**config.mk**
```make
export PLATFORM = asap7
export DESIGN_NAME = dlfloat_mac_host_link
export DESIGN_NICKNAME = d
export VERILOG_FILES = /design/src/rtl/dlfloat_pkg.sv /design/src/rtl/dlfloat_byte_reasm.sv /design/src/rtl/dlfloat_mac_host_link.sv
export SDC_FILE = /design/constraint.sdc
export NUM_CORES = 1
export LEC_CHECK = 0
export ABC_AREA = 1
export BUFFER_PORTS_ARGS = -buffer_cell BUFx2_ASAP7_75t_R
export CAP_MARGIN = 30
export CORE_ASPECT_RATIO = 2
export CORE_MARGIN = 1
export CORE_UTILIZATION = 40
export CORNER = BC
export CTS_CLUSTER_SIZE = 24
export DETAILED_ROUTE_END_ITERATION = 7
export HOLD_SLACK_MARGIN = 10.0
export PLACE_DENSITY_LB_ADDON = 0.3
export RECOVER_POWER = 50
export SLEW_MARGIN = 20
export SYNTH_ARGS = -nofsm -noshare
export SYNTH_HDL_FRONTEND = slang
export SYNTH_HIERARCHICAL = 1
export SYNTH_MINIMUM_KEEP_SIZE = 0
export SYNTH_SLANG_ARGS = --single-unit
```
**constraint.sdc**
```tcl
# times in ps, capacitances in fF
create_clock -name i_clk -period 218 [get_ports i_clk]
set_input_delay 21.8 -clock i_clk [delete_from_list [all_inputs] [get_ports i_clk]]
set_output_delay 21.8 -clock i_clk [all_outputs]
set_load 1 [all_outputs]
```
**src/rtl/dlfloat_pkg.sv**
```systemverilog
// Shared DLFloat constants, bus phase encodings and small helpers used by the
// host-link pin protocol blocks.
package dlfloat_pkg;

  localparam int DLF_W      = 16;
  localparam int DLF_EXP_W  = 6;
  localparam int DLF_MAN_W  = 9;
  localparam int DLF_BIAS   = 31;
  localparam int DLF_BYTE_W = 8;

  localparam logic [DLF_W-1:0] DLF_NAN  = 16'hFFFF;
  localparam logic [DLF_W-1:0] DLF_ZERO = 16'h0000;

  typedef enum logic {
    PH_A = 1'b0,
    PH_B = 1'b1
  } tx_phase_e;

  typedef enum logic {
    PH_HI = 1'b0,
    PH_LO = 1'b1
  } rx_phase_e;

  function automatic logic dlf_is_nan(input logic [DLF_W-1:0] value);
    return (value == DLF_NAN);
  endfunction

endpackage

```
**src/rtl/dlfloat_byte_reasm.sv**
```systemverilog
// Rebuilds 16-bit results from the MAC's byte-serial output (high byte first),
// drops the pipeline-fill words after reset and holds one result for downstream.
module dlfloat_byte_reasm
  import dlfloat_pkg::*;
#(
  parameter int RX_PHASE = 0,
  parameter int WARMUP   = 3,
  parameter int CNT_W    = 16
) (
  input  logic                  i_clk,
  input  logic                  i_rst,
  input  logic [DLF_BYTE_W-1:0] i_pin_byte,
  input  logic                  i_res_ready,
  output logic                  o_res_valid,
  output logic [DLF_W-1:0]      o_res_data,
  output logic                  o_overflow,
  output logic [CNT_W-1:0]      o_results_rcvd
);

  rx_phase_e             r_rx_phase;
  logic [DLF_BYTE_W-1:0] r_hi;
  logic [3:0]            r_warm;
  logic                  r_res_valid;
  logic [DLF_W-1:0]      r_res_data;
  logic                  r_overflow;
  logic [CNT_W-1:0]      r_results_rcvd;

  logic w_word_done;
  logic w_warm_busy;
  logic w_drain;
  logic w_load;
  logic w_lose;

  assign w_word_done = (r_rx_phase == PH_LO);
  assign w_warm_busy = (r_warm != 4'd0);
  assign w_drain     = r_res_valid & i_res_ready;
  // A draining slot counts as free, so a back-to-back word never overflows.
  assign w_load      = w_word_done & ~w_warm_busy & (~r_res_valid | i_res_ready);
  assign w_lose      = w_word_done & ~w_warm_busy & r_res_valid & ~i_res_ready;

  // Phase tracking, warm-up discard, result slot and sticky overflow.
  always_ff @(posedge i_clk) begin
    if (i_rst) begin
      r_rx_phase     <= rx_phase_e'(1'(RX_PHASE));
      r_hi           <= 8'h00;
      r_warm         <= 4'(WARMUP);
      r_res_valid    <= 1'b0;
      r_res_data     <= DLF_ZERO;
      r_overflow     <= 1'b0;
      r_results_rcvd <= {CNT_W{1'b0}};
    end else begin
      r_rx_phase <= rx_phase_e'(~r_rx_phase);
      if (r_rx_phase == PH_HI) begin
        r_hi <= i_pin_byte;
      end
      if (w_word_done && w_warm_busy) begin
        r_warm <= r_warm - 4'd1;
      end
      if (w_drain) begin
        r_results_rcvd <= r_results_rcvd + CNT_W'(1);
      end
      if (w_load) begin
        r_res_data  <= {r_hi, i_pin_byte};
        r_res_valid <= 1'b1;
      end else if (w_drain) begin
        r_res_valid <= 1'b0;
      end
      if (w_lose) begin
        r_overflow <= 1'b1;
      end
    end
  end

  assign o_res_valid    = r_res_valid;
  assign o_res_data     = r_res_data;
  assign o_overflow     = r_overflow;
  assign o_results_rcvd = r_results_rcvd;

endmodule

```
**src/rtl/dlfloat_mac_host_link.sv**
```systemverilog
// Host end of the DLFloat MAC pin protocol: operand pairs go out A then B on the
// 16-bit bus, byte-serial results come back as words. DLFLOAT_NAN_FLAG_EN adds NaN tracking.
module dlfloat_mac_host_link
  import dlfloat_pkg::*;
#(
  parameter int RX_PHASE = 0,
  parameter int WARMUP   = 3,
  parameter int CNT_W    = 16
) (
  input  logic                  i_clk,
  input  logic                  i_rst,
  input  logic                  i_op_valid,
  input  logic [DLF_W-1:0]      i_op_a,
  input  logic [DLF_W-1:0]      i_op_b,
  output logic                  o_op_ready,
  output logic [DLF_W-1:0]      o_pin_data,
  input  logic [DLF_BYTE_W-1:0] i_pin_byte,
  output logic                  o_res_valid,
  output logic [DLF_W-1:0]      o_res_data,
  input  logic                  i_res_ready,
  output logic                  o_overflow,
  output logic [CNT_W-1:0]      o_pairs_sent,
`ifdef DLFLOAT_NAN_FLAG_EN
  output logic                  o_nan_seen,
  output logic [CNT_W-1:0]      o_nan_first,
`endif
  output logic [CNT_W-1:0]      o_results_rcvd
);

  tx_phase_e        r_tx_phase;
  logic [DLF_W-1:0] r_a;
  logic [DLF_W-1:0] r_b;
  logic [CNT_W-1:0] r_pairs_sent;

  logic             w_accept;
  logic             w_res_valid;
  logic [DLF_W-1:0] w_res_data;
  logic [CNT_W-1:0] w_results_rcvd;

  assign o_op_ready = (r_tx_phase == PH_B) & ~i_rst;
  assign o_pin_data = (r_tx_phase == PH_A) ? r_a : r_b;
  assign w_accept   = o_op_ready & i_op_valid;

  // TX phase and operand holding; an empty slot sends a zero pair.
  always_ff @(posedge i_clk) begin
    if (i_rst) begin
      r_tx_phase   <= PH_A;
      r_a          <= DLF_ZERO;
      r_b          <= DLF_ZERO;
      r_pairs_sent <= {CNT_W{1'b0}};
    end else begin
      r_tx_phase <= tx_phase_e'(~r_tx_phase);
      if (r_tx_phase == PH_B) begin
        if (i_op_valid) begin
          r_a          <= i_op_a;
          r_b          <= i_op_b;
          r_pairs_sent <= r_pairs_sent + CNT_W'(1);
        end else begin
          r_a <= DLF_ZERO;
          r_b <= DLF_ZERO;
        end
      end
    end
  end

  dlfloat_byte_reasm #(
    .RX_PHASE (RX_PHASE),
    .WARMUP   (WARMUP),
    .CNT_W    (CNT_W)
  ) u_reasm (
    .i_clk          (i_clk),
    .i_rst          (i_rst),
    .i_pin_byte     (i_pin_byte),
    .i_res_ready    (i_res_ready),
    .o_res_valid    (w_res_valid),
    .o_res_data     (w_res_data),
    .o_overflow     (o_overflow),
    .o_results_rcvd (w_results_rcvd)
  );

`ifdef DLFLOAT_NAN_FLAG_EN
  logic             r_nan_seen;
  logic             r_nan_res_seen;
  logic [CNT_W-1:0] r_nan_first;
  logic             w_nan_res;
  logic             w_nan_op;

  assign w_nan_res = w_res_valid & i_res_ready & dlf_is_nan(w_res_data);
  assign w_nan_op  = w_accept & (dlf_is_nan(i_op_a) | dlf_is_nan(i_op_b));

  // Sticky NaN flag; nan_first latches the delivery index of the first NaN result.
  always_ff @(posedge i_clk) begin
    if (i_rst) begin
      r_nan_seen     <= 1'b0;
      r_nan_res_seen <= 1'b0;
      r_nan_first    <= {CNT_W{1'b0}};
    end else begin
      if (w_nan_res || w_nan_op) begin
        r_nan_seen <= 1'b1;
      end
      if (w_nan_res && !r_nan_res_seen) begin
        r_nan_res_seen <= 1'b1;
        r_nan_first    <= w_results_rcvd;
      end
    end
  end

  assign o_nan_seen  = r_nan_seen;
  assign o_nan_first = r_nan_first;
`endif

  assign o_res_valid    = w_res_valid;
  assign o_res_data     = w_res_data;
  assign o_results_rcvd = w_results_rcvd;
  assign o_pairs_sent   = r_pairs_sent;

endmodule

```
==> results.txt, run 1 <==
The top cell type by total area after synthesis is DFFHQNx1. The overall global routing resource usage came out at 7.575%. The post-synthesis register bit count came out at 96.

Sorting the synthesized cells by how often they occur yields 96 x DFFHQNx1, 87 x INVx1, 69 x NOR2x1, 49 x AO21x1, 36 x AOI21x1. The most common cell in the synthesized netlist is DFFHQNx1. The count of buffers added on input and output ports is 110. The total congestion overflow after global routing is 0.

The HPWL reported at the end of detailed placement is 932.3 um. The buffer levels on the longest clock path is 2. Among all flip-flop cells after synthesis, the most frequent one is DFFHQNx1. The register area share after synthesis came out at 41.05%. The cell total after placement is 776. The data arrival time of the worst path came out at 188 ps. The highest attainable clock frequency came out at 4766 MHz. The area of the die is 229.9 um2. The number of H-tree levels came out at 3. The core region is 168.5 um2. The share of the core filled with cells in the final layout came out at 52.65%. The maximum number of pins on one net before global-route repair is 33. The CTS tree is done. The maximum clock skew at final layout came out at 3.455 ps. After detailed routing, the wire length on M2 is 517 um. The worst slew margin relative to its limit came out at 69.01%. The worst hold path belongs to the class in -> reg. The data required time at the worst endpoint came out at 196 ps. The antenna diode count came out at 0. In this run, the combinational gates consume 12.3% of the power. The combined area of all synthesized cells is 68.19 um2.

The average wire per cell in the routed design is 1.527 um. The actual transition at the worst max-transition pin is 99.18 ps. The total power consumption of the routed design came out at 1.270 mW. The clock network is responsible for 33.6% of the overall power.

The M3 wire length is 663 um. The residual antenna-violating net count after detailed routing came out at 0. Synthesis produced a netlist with a net count of 590. The initial utilization of the core area, before any placement, comes to 40.46%.

The wire length on M4 came out at 102 um. Setup repair after global routing left no endpoint under its margin. The fraction of final layout cells sized beyond drive strength 1 came out at 39.30%. The internal power component came out at 0.9582 mW. The number of nets in the finished design came out at 805.

After detailed routing, the number of vias per cell comes to 5.725. Max-cap violations in this run came to 0. The wire length after detailed routing came out at 1.377 mm. The via count of the first global-routing pass came out at 5,142. At the end of routability-driven placement, the weighted congestion stood at 0.5322.

Once placement finished, the instance area stood at 79.33 um2. 111 I/O pins were placed. The element type at the critical path end is an output port. Summed over all nets, the switching power comes to 0.3118 mW. The flow ran to the end, and the final reports show no timing, DRC or antenna violations. The power per unit of standard cell area came out at 14,310 mW/mm2. The number of optimization iterations in the first detailed-route pass came out at 4. Dividing the synthesized area by the synthesized cell count gives 0.1249 um2.

In the final timing run, aggregate negative setup slack is 0 ps. The final critical path takes up 96.25% of the cycle. Of all flip-flops after synthesis, the portion carrying an async set or reset was 0%. The number of slew-limit violations in the final report came out at 0. The number of endpoints with negative hold slack in the final report is 0. By area the synthesized netlist is led by DFFHQNx1 41%, NOR2x1 8.9%, AO21x1 6.3%.

The total CTS buffers came out at 9. The part of the power in registers is 54.1%. Measured along the x axis, the die boundary spans 11.23 um.

The library cell used as clock root buffer is BUFx4. Net switching is 24.55% of the power. The post-route DRC violation count is 0. The site row count is 68. The count of final setup violators came out at 0. For the finished layout, the period the worst path requires is 209.8 ps.

The clock edge transition at the registers on the reported setup and hold paths came out at 21 ps. The detailed-route via count came out at 5,164. The post-synthesis cell count is 546. In this run, distinct cell masters in the synthesized netlist total 30. In this run the static leakage power is 52.34 nW. By startpoint and endpoint, the worst setup path is classified as reg -> out.

The clock latency at the later pin of the worst-skew pair came out at 49 ps. The total of warnings raised by yosys is 33. The worst ir drop on vdd came out at 4.967 mV. The height of the chip is 20.46 um. After routing the design area is 88.73 um2. The global-route wire length before repair came out at 2.257 mm.

The peak fanout along the critical path is 31. Excluding fillers, the count of instances in the completed layout stands at 902. The proportion of netlist area held by the largest area contributor came out at 41.05%. The clock drives 96 sinks. The initial detailed-routing violation count came out at 70. The synthesis-to-finish area growth is 30.13%. The startpoint type of the worst setup path is a register.
worst paths after layout:
check	from	to	slack (ps)	depth (start not counted)
setup / recovery	r_tx_phase	o_pin_data[7]	8	5
hold / removal	i_op_valid	o_pairs_sent[0]	13	4
setup reg to reg	u_reasm/o_res_valid	u_reasm/o_results_rcvd[7]	12	7
hold reg to reg	u_reasm/o_results_rcvd[3]	u_reasm/o_results_rcvd[3]	44	1
cell type report:
class | count | area, um2
Timing Repair Buffer | 230 | 17.19
Multi-Input combinational cell | 329 | 33.39
Sequential cell | 96 | 28.01
Clock buffer | 13 | 1.662
Inverter | 95 | 4.272
Fill cell | 935 | 79.81
Clock inverter | 3 | 0.2479
Tap cell | 136 | 3.966
worst max-delay path, stage by stage (launching register included):
cell      delay [ps]
DFFHQNx2          46
INVx2             13
BUFx10            25
NOR2x1            14
AO21x1            19
BUFx2             15
cells by family after synthesis:
family,share of synthesized area (%)
compound gates,22.45
xor+xnor,0.2352
buf+inv,9.301
flops,41.05
simple gates,26.96
registers in the layout, indices dropped and copies added (netlist names):
register                cells
r_tx_phase                  1
o_pairs_sent               16
u_reasm/r_rx_phase          1
u_reasm/r_hi                8
u_reasm/r_warm              4
u_reasm/o_results_rcvd     16
r_b                        16
u_reasm/o_res_valid         1
u_reasm/o_overflow          1
r_a                        16
u_reasm/o_res_data         16
layout by cell type, fill, tap and decap left out, drive strengths merged, types with 7 or more instances in the layout:
| master | n |
|---|---|
| AO32 | 16 |
| DFFHQN | 96 |
| NOR2 | 80 |
| BUF | 243 |
| OR4 | 17 |
| AND3 | 13 |
| AND2 | 25 |
| INV | 98 |
| NAND3 | 7 |
| NAND2 | 39 |
| AO21 | 49 |
| OA21 | 8 |
| AOI21 | 36 |
| OAI21 | 32 |
what timing repair did:
action                                  CTS  global route
endpoints found under the setup margin   10            14
resized for setup                         2             0
endpoints found under the hold margin    56             0
setup buffers                             0             1
hold buffers                            109             0
power by group through the flow:
| stage | Clock, mW | Combinational, mW | Sequential [mW] |
|---|---|---|---|
| 6_report | 0.426 | 0.156 | 0.688 |
| 2_1_floorplan | 0 | 0.0833 | 0.714 |
| 3_3_place_gp | 0 | 0.113 | 0.715 |
| 4_1_cts | 0.437 | 0.155 | 0.688 |
| 5_1_grt | 0.455 | 0.163 | 0.688 |
| 3_5_place_dp | 0 | 0.114 | 0.715 |
metal layers:
metal	vias to the layer above	GRT usage, %	share of wire (%)
M7	-	0	0
M6	0	0	0
M1	2186	-	-
M5	0	3.912	6.8
M3	255	15.10	48
M2	2646	15.81	38
M4	77	2.243	7.4
per-stage QoR:
| stage | setup WS (ps) | hold slack (ps) |
|---|---|---|
| global placement | 40.36 | 37.97 |
| detailed placement | 38.33 | 38.15 |
| finish | 8.169 | 13.38 |
| floorplan | 47.26 | 24.94 |
| CTS | 0.7412 | 11.05 |
| global route | 1.224 | 10.72 |
(Power assumes the default switching activity.)
==> inputs of run 2 (changes only) <==
- CORE_UTILIZATION: 40 -> 56
==> results.txt, run 2 (synthesis results as in run 1) <==
Grouping stages by cell kind, the critical path spends the most delay in flip-flops. The highest attainable clock frequency is 4756 MHz. The static leakage is 51.97 nW. The initial standard-cell utilization of the core is 56.98%. The cell area after placement came out at 78.34 um2.

Before antenna repair, the detailed router went through 3 iterations. The maximum number of pins on one net before global-route repair came out at 45. Setup violations remaining at the end of the flow were counted as 0. The min-delay analysis places its worst path in the category in -> reg. The detailed-route via count is 5,344. The tree is rooted in a BUFx4. The actual transition at the worst max-transition pin is 108.6 ps. The worst setup path is of the reg -> out kind.

The port buffer count came out at 110. Data arrives at the worst endpoint at 188 ps. Measured along the y axis, the die boundary spans 17.60 um. The area of the die came out at 172.6 um2. For this design, the sink count on the clock tree is 96. Leaving out fill and tap cells, the most frequent cells in the layout are 220 x BUFx2, 95 x DFFHQNx1, 90 x INVx1. Compared with the post-synthesis result, the final layout area differs by 29.61%. The fraction of final layout cells sized beyond drive strength 1 is 39.58%.

In the final layout, the multi-input gates occupy 33.62 um2. The design area is 88.38 um2. The global-route wire length before repair is 2.331 mm. TritonCTS built the clock tree.

After filler insertion, the fill cell instance count of the layout stands at 563. The data required time at the worst endpoint came out at 196 ps. The area taken by flip-flops and latches is 28.01 um2. The post-route setup TNS is 0 ps. The initial detailed-routing violation count is 55. After legalization and detailed placement, the total HPWL measured 978 um. The library cell used most frequently in the layout, excluding fill and tap cells, is BUFx2.

The number of nets in the finished design is 802. The overall global routing resource usage came out at 10.30%. The floorplan die width is 9.802 um. For this run, global-route usage on M2 was measured as 18.14%. The worst slew margin relative to its limit came out at 66.06%. The site row count is 57. In this run the power density over the cells is 14,080 mW/mm2.

Traced cell by cell, the critical path runs through INVx2 > BUFx10 > NOR2x1 > AO21x1 > BUFx2. The wire length after detailed routing came out at 1.431 mm. Setup repair after global routing left no endpoint under its margin. The clock edge transition at the registers on the reported setup and hold paths came out at 23 ps. The cell total after placement came out at 752.

The average wire per cell in the routed design came out at 1.632 um. The number of slew-limit violations in the final report came out at 0. The final cell count without fillers came out at 877.

The total CTS buffers came out at 9. The clock latency at the later pin of the worst-skew pair came out at 51 ps. The final weighted congestion of routability-driven global placement came out at 0.5524.

The via count normalized by instance count is 6.094. The via count of the first global-routing pass came out at 5,340. The detail route stage leaves a number of antenna-violating nets equal to 0. For this run, global-route usage on M3 was measured as 24.49%. The biggest cell delay along the critical path came out at 50 ps.

STA classifies the critical path endpoint as an output port. The design draws 1.245 mW. The post-route DRC violation count came out at 0. The share of the clock period used by the worst path came out at 96.46%. The antenna diode count came out at 0. The clock period could shrink to 210.3 ps.

The number of endpoints with negative hold slack in the final report is 0. The worst path buffer plus inverter count came out at 3. The maximum clock skew at final layout came out at 5.261 ps.

The total area inside the core boundary comes to 119.7 um2. The worst ir drop on vdd is 4.847 mV. The layer carrying the most global-route usage is M3. For this design the top-level I/O count stands at 111. The M4 track demand over resource is 3.283%. Max-cap violations in this run came to 0.

The flow ran to the end, and the final reports show no timing, DRC or antenna violations. The buffer levels on the longest clock path came out at 2. The highest-delay cell along the critical path is DFFHQNx2. The number of H-tree levels is 3. The peak fanout along the critical path came out at 34. The startpoint type of the worst setup path is a register. The total overflow left after global routing is 0.
-- run 2: final timing paths --
path	slack [ps]	startpoint	cells after the start	to
max	8	r_tx_phase	5	o_pin_data[9]
min	13	i_op_valid	4	o_pairs_sent[0]
max reg2reg	10	u_reasm/r_rx_phase	5	u_reasm/o_res_data[3]
min reg2reg	44	u_reasm/o_res_data[8]	3	u_reasm/o_res_data[8]
-- run 2: power breakdown --
group          switching, mW  internal [mW]
sequential           0.00912          0.679
combinational         0.0745         0.0826
clock                  0.266          0.133
-- run 2: layer usage --
| layer | vias to the layer above | routed length [um] | share of wire, % |
|---|---|---|---|
| M4 | 73 | 118 | 8.2 |
| M2 | 2770 | 458 | 32 |
| M7 | - | 0 | 0 |
| M1 | 2180 | - | - |
| M6 | 0 | 0 | 0 |
| M5 | 0 | 60 | 4.2 |
| M3 | 321 | 793 | 55 |
-- run 2: repair_timing --
action / 4_1_cts / 5_1_grt
endpoints found under the hold margin: 58 / 0
setup buffers: 0 / 1
hold buffers: 108 / 0
resized for setup: 0 / 3
setup endpoints to repair: 0 / 13
-- run 2: layout make-up --
cell class	instances	area share [%]
clock inverter	6	1.501
tap	114	3.761
sequential	96	31.69
inverter	95	4.833
timing repair buffer	227	19.05
clock buffer	10	1.122
multi-input combinational	329	38.04
-- run 2: per-stage QoR --
stage | setup slack (ps) | utilization [%] | hold slack [ps]
floorplan | 47.26 | - | 24.94
global placement | 40.95 | 65.46 | 38.13
detailed placement | 38.24 | 65.46 | 38.43
CTS | 4.298 | 73.98 | 10.88
global route | 4.108 | 73.85 | 11.96
finish | 7.723 | 73.85 | 12.87
-- run 2: worst reg2reg max path: cells and delay by family (launching register included) --
family / cells / stage delay (ps)
simple gates: 3 / 113
buf+inv: 1 / 37
compound gates: 1 / 10
flops: 1 / 41
==> inputs of run 3 (changes only) <==
- CAP_MARGIN: 30 -> unset
- REMOVE_ABC_BUFFERS: unset -> 1
==> results.txt, run 3 (synthesis results as in run 1) <==
The flow ran to the end, and the final reports show no timing, DRC or antenna violations. The path with the worst hold slack has its endpoint at r_b[15]. Counting the buffers created by CTS gives 9.

The endpoint identified for the worst register-to-register timing path is u_reasm/o_res_data[5]. The classification of the worst setup path is reg -> out. The total congestion overflow after global routing is 0. Row generation in the floorplan step produced 57 rows. The worst ir drop on vdd is 4.434 mV. The maximum clock skew at final layout came out at 3.338 ps.

111 I/O pins were placed. TritonCTS built the clock tree. The switching fraction of total power is 22.43%. The shortest period the worst path allows is 207.8 ps. The worst slew margin relative to its limit is 69.28%. Summed over all nets, the switching power comes to 0.3130 mW. The post-route DRC violation count came out at 0. STA classifies the critical path startpoint as a register. The data arrival time of the worst path came out at 186 ps. The HPWL reported at the end of detailed placement came out at 987.3 um.

For this design, the sink count on the clock tree is 96. The final weighted congestion of routability-driven global placement came out at 0.5263. The highest attainable clock frequency came out at 4813 MHz.

The design area is 88.72 um2. The global-route wire length before repair came out at 2.399 mm. The actual transition at the worst max-transition pin came out at 98.30 ps.

The data required time at the worst endpoint came out at 196 ps. The internal power component is 1.082 mW. In this run the critical register-to-register path is launched from u_reasm/r_rx_phase.

The length in cells of the worst reg-to-reg path came out at 5. Combinational cells account for 11.2% of the total power. The clock latency at the later pin of the worst-skew pair is 48 ps. The worst register-to-register path has a setup slack of 14 ps.

The overall global routing resource usage is 10.59%. The number of H-tree levels came out at 3. The via count normalized by instance count came out at 6.065. The number of optimization iterations in the first detailed-route pass came out at 6. Across all layers, the routed design uses 5,337 vias. The final cell count without fillers came out at 880. The element type at the critical path end is an output port.

The number of cells traversed by the worst hold path is 4. The count of final setup violators is 0. The power per unit of standard cell area came out at 15,730 mW/mm2.

The via count of the first global-routing pass came to 5,489. The number of slew-limit violations in the final report came out at 0. The peak fanout along the critical path came out at 13. The port buffer count came out at 110. The post-route setup TNS came out at 0 ps.

The buffer levels on the longest clock path came out at 2. Entering global routing, the biggest net connects 35 pins. The floorplan die width came out at 9.802 um. The most frequent standard cell in the layout excluding fill and tap cells is BUFx2.

The count of max-cap constraint violations is 0. The top cell types in the final layout, fill and taps aside, are 223 x BUFx2, 95 x DFFHQNx1, 90 x INVx1. In this run, placement finished with an instance count of 754. The area of the die is 172.6 um2. Before CTS, the worst setup slack after placement is 38.07 ps. The part of the power in registers is 49.3%. Summing all placed instances gives a cell area of 78.51 um2. The layout filler cell count is 550. The number of endpoints with negative hold slack in the final report is 0.

The initial standard-cell utilization of the core came out at 56.98%. The analysis attributes to cell leakage a power of 52.99 nW. The wire length after detailed routing came out at 1.444 mm. After detailed routing, the average wire length per cell comes to 1.641 um. The core region is 119.7 um2.

The share of the clock period used by the worst path is 95.30%. After clock tree synthesis, the clock-pin slew on the worst setup and hold paths is 21 ps. The tree is rooted in a BUFx4.

The min-delay analysis places its worst path in the category in -> reg. Compared with the post-synthesis result, the final layout area differs by 30.10%. Setup repair after global routing left no endpoint under its margin. The worst hold path begins at i_op_b[15].

At the end of the flow, the number of nets in the layout was 805. The antenna diode count came out at 0. In this run, the number of DRC markers left after iteration 0 of detailed routing was 72. The height of the chip is 17.60 um. The clock group share of total power came out at 39.5%. Once routing completed, OpenROAD measured the worst setup slack at 10.24 ps. The count of nets left with antenna violations once routing finished came out at 0. The post-route netlist has 39.43% of its cells at a drive strength greater than 1.
==> run 3: critical path, stage by stage (launching register included) <==
cell,delay [ps]
DFFHQNx2,46
INVx2,8
BUFx2,30
NOR2x1,16
AO21x1,19
BUFx2,15
==> run 3: final cells by class <==
class | count | area, um2 | share of cell area (%)
Clock buffer | 15 | 2.566 | 2.892
Clock inverter | 1 | 0.07290 | 0.08217
Inverter | 95 | 4.272 | 4.815
Multi-Input combinational cell | 329 | 33.45 | 37.70
Sequential cell | 96 | 28.01 | 31.57
Tap cell | 114 | 3.324 | 3.747
Timing Repair Buffer | 230 | 17.03 | 19.19
==> run 3: routing by layer <==
layer	vias up	track usage, %	wire (um)
M5	0	3.533	60
M1	2186	-	-
M4	70	2.887	119
M3	301	24.63	794
M6	0	0	0
M2	2780	19.97	470
M7	-	0	0
==> run 3: power by group through the flow <==
stage	sequential, mW	clock, mW	combinational (mW)
floorplan	0.716	0	0.0684
global placement	0.714	0	0.112
detailed placement	0.715	0	0.113
CTS	0.688	0.553	0.154
global route	0.688	0.571	0.163
finish	0.688	0.551	0.157
==> run 3: what timing repair did <==
action / CTS / global route
endpoints found under the setup margin: 0 / 10
hold buffers: 109 / 0
setup buffers: 0 / 1
resized for setup: 0 / 2
endpoints found under the hold margin: 56 / 0
==> run 3: metrics by stage <==
| stage | power, mW | hold WS (ps) | util, % |
|---|---|---|---|
| after detailed placement | 0.8282 | 37.99 | 65.61 |
| after global routing | 1.422 | 10.74 | 74.13 |
| final | 1.396 | 12.84 | 74.13 |
| after global placement | 0.8267 | 37.86 | 65.61 |
| after floorplan | 0.7841 | 16.53 | - |
| after CTS | 1.396 | 10.66 | 74.45 |
==> run 3: how the worst max path moves through the flow <==
stage | start | to | slack, ps | depth (start not counted)
after floorplan | u_reasm/r_rx_phase | u_reasm/o_overflow | 4 | 5
after global placement | u_reasm/o_res_valid | u_reasm/o_results_rcvd[7] | 41 | 7
after detailed placement | u_reasm/o_res_valid | u_reasm/o_results_rcvd[7] | 38 | 7
after CTS | r_tx_phase | o_pin_data[8] | 4 | 5
after global routing | r_tx_phase | o_pin_data[5] | 5 | 5
final | r_tx_phase | o_pin_data[2] | 10 | 5
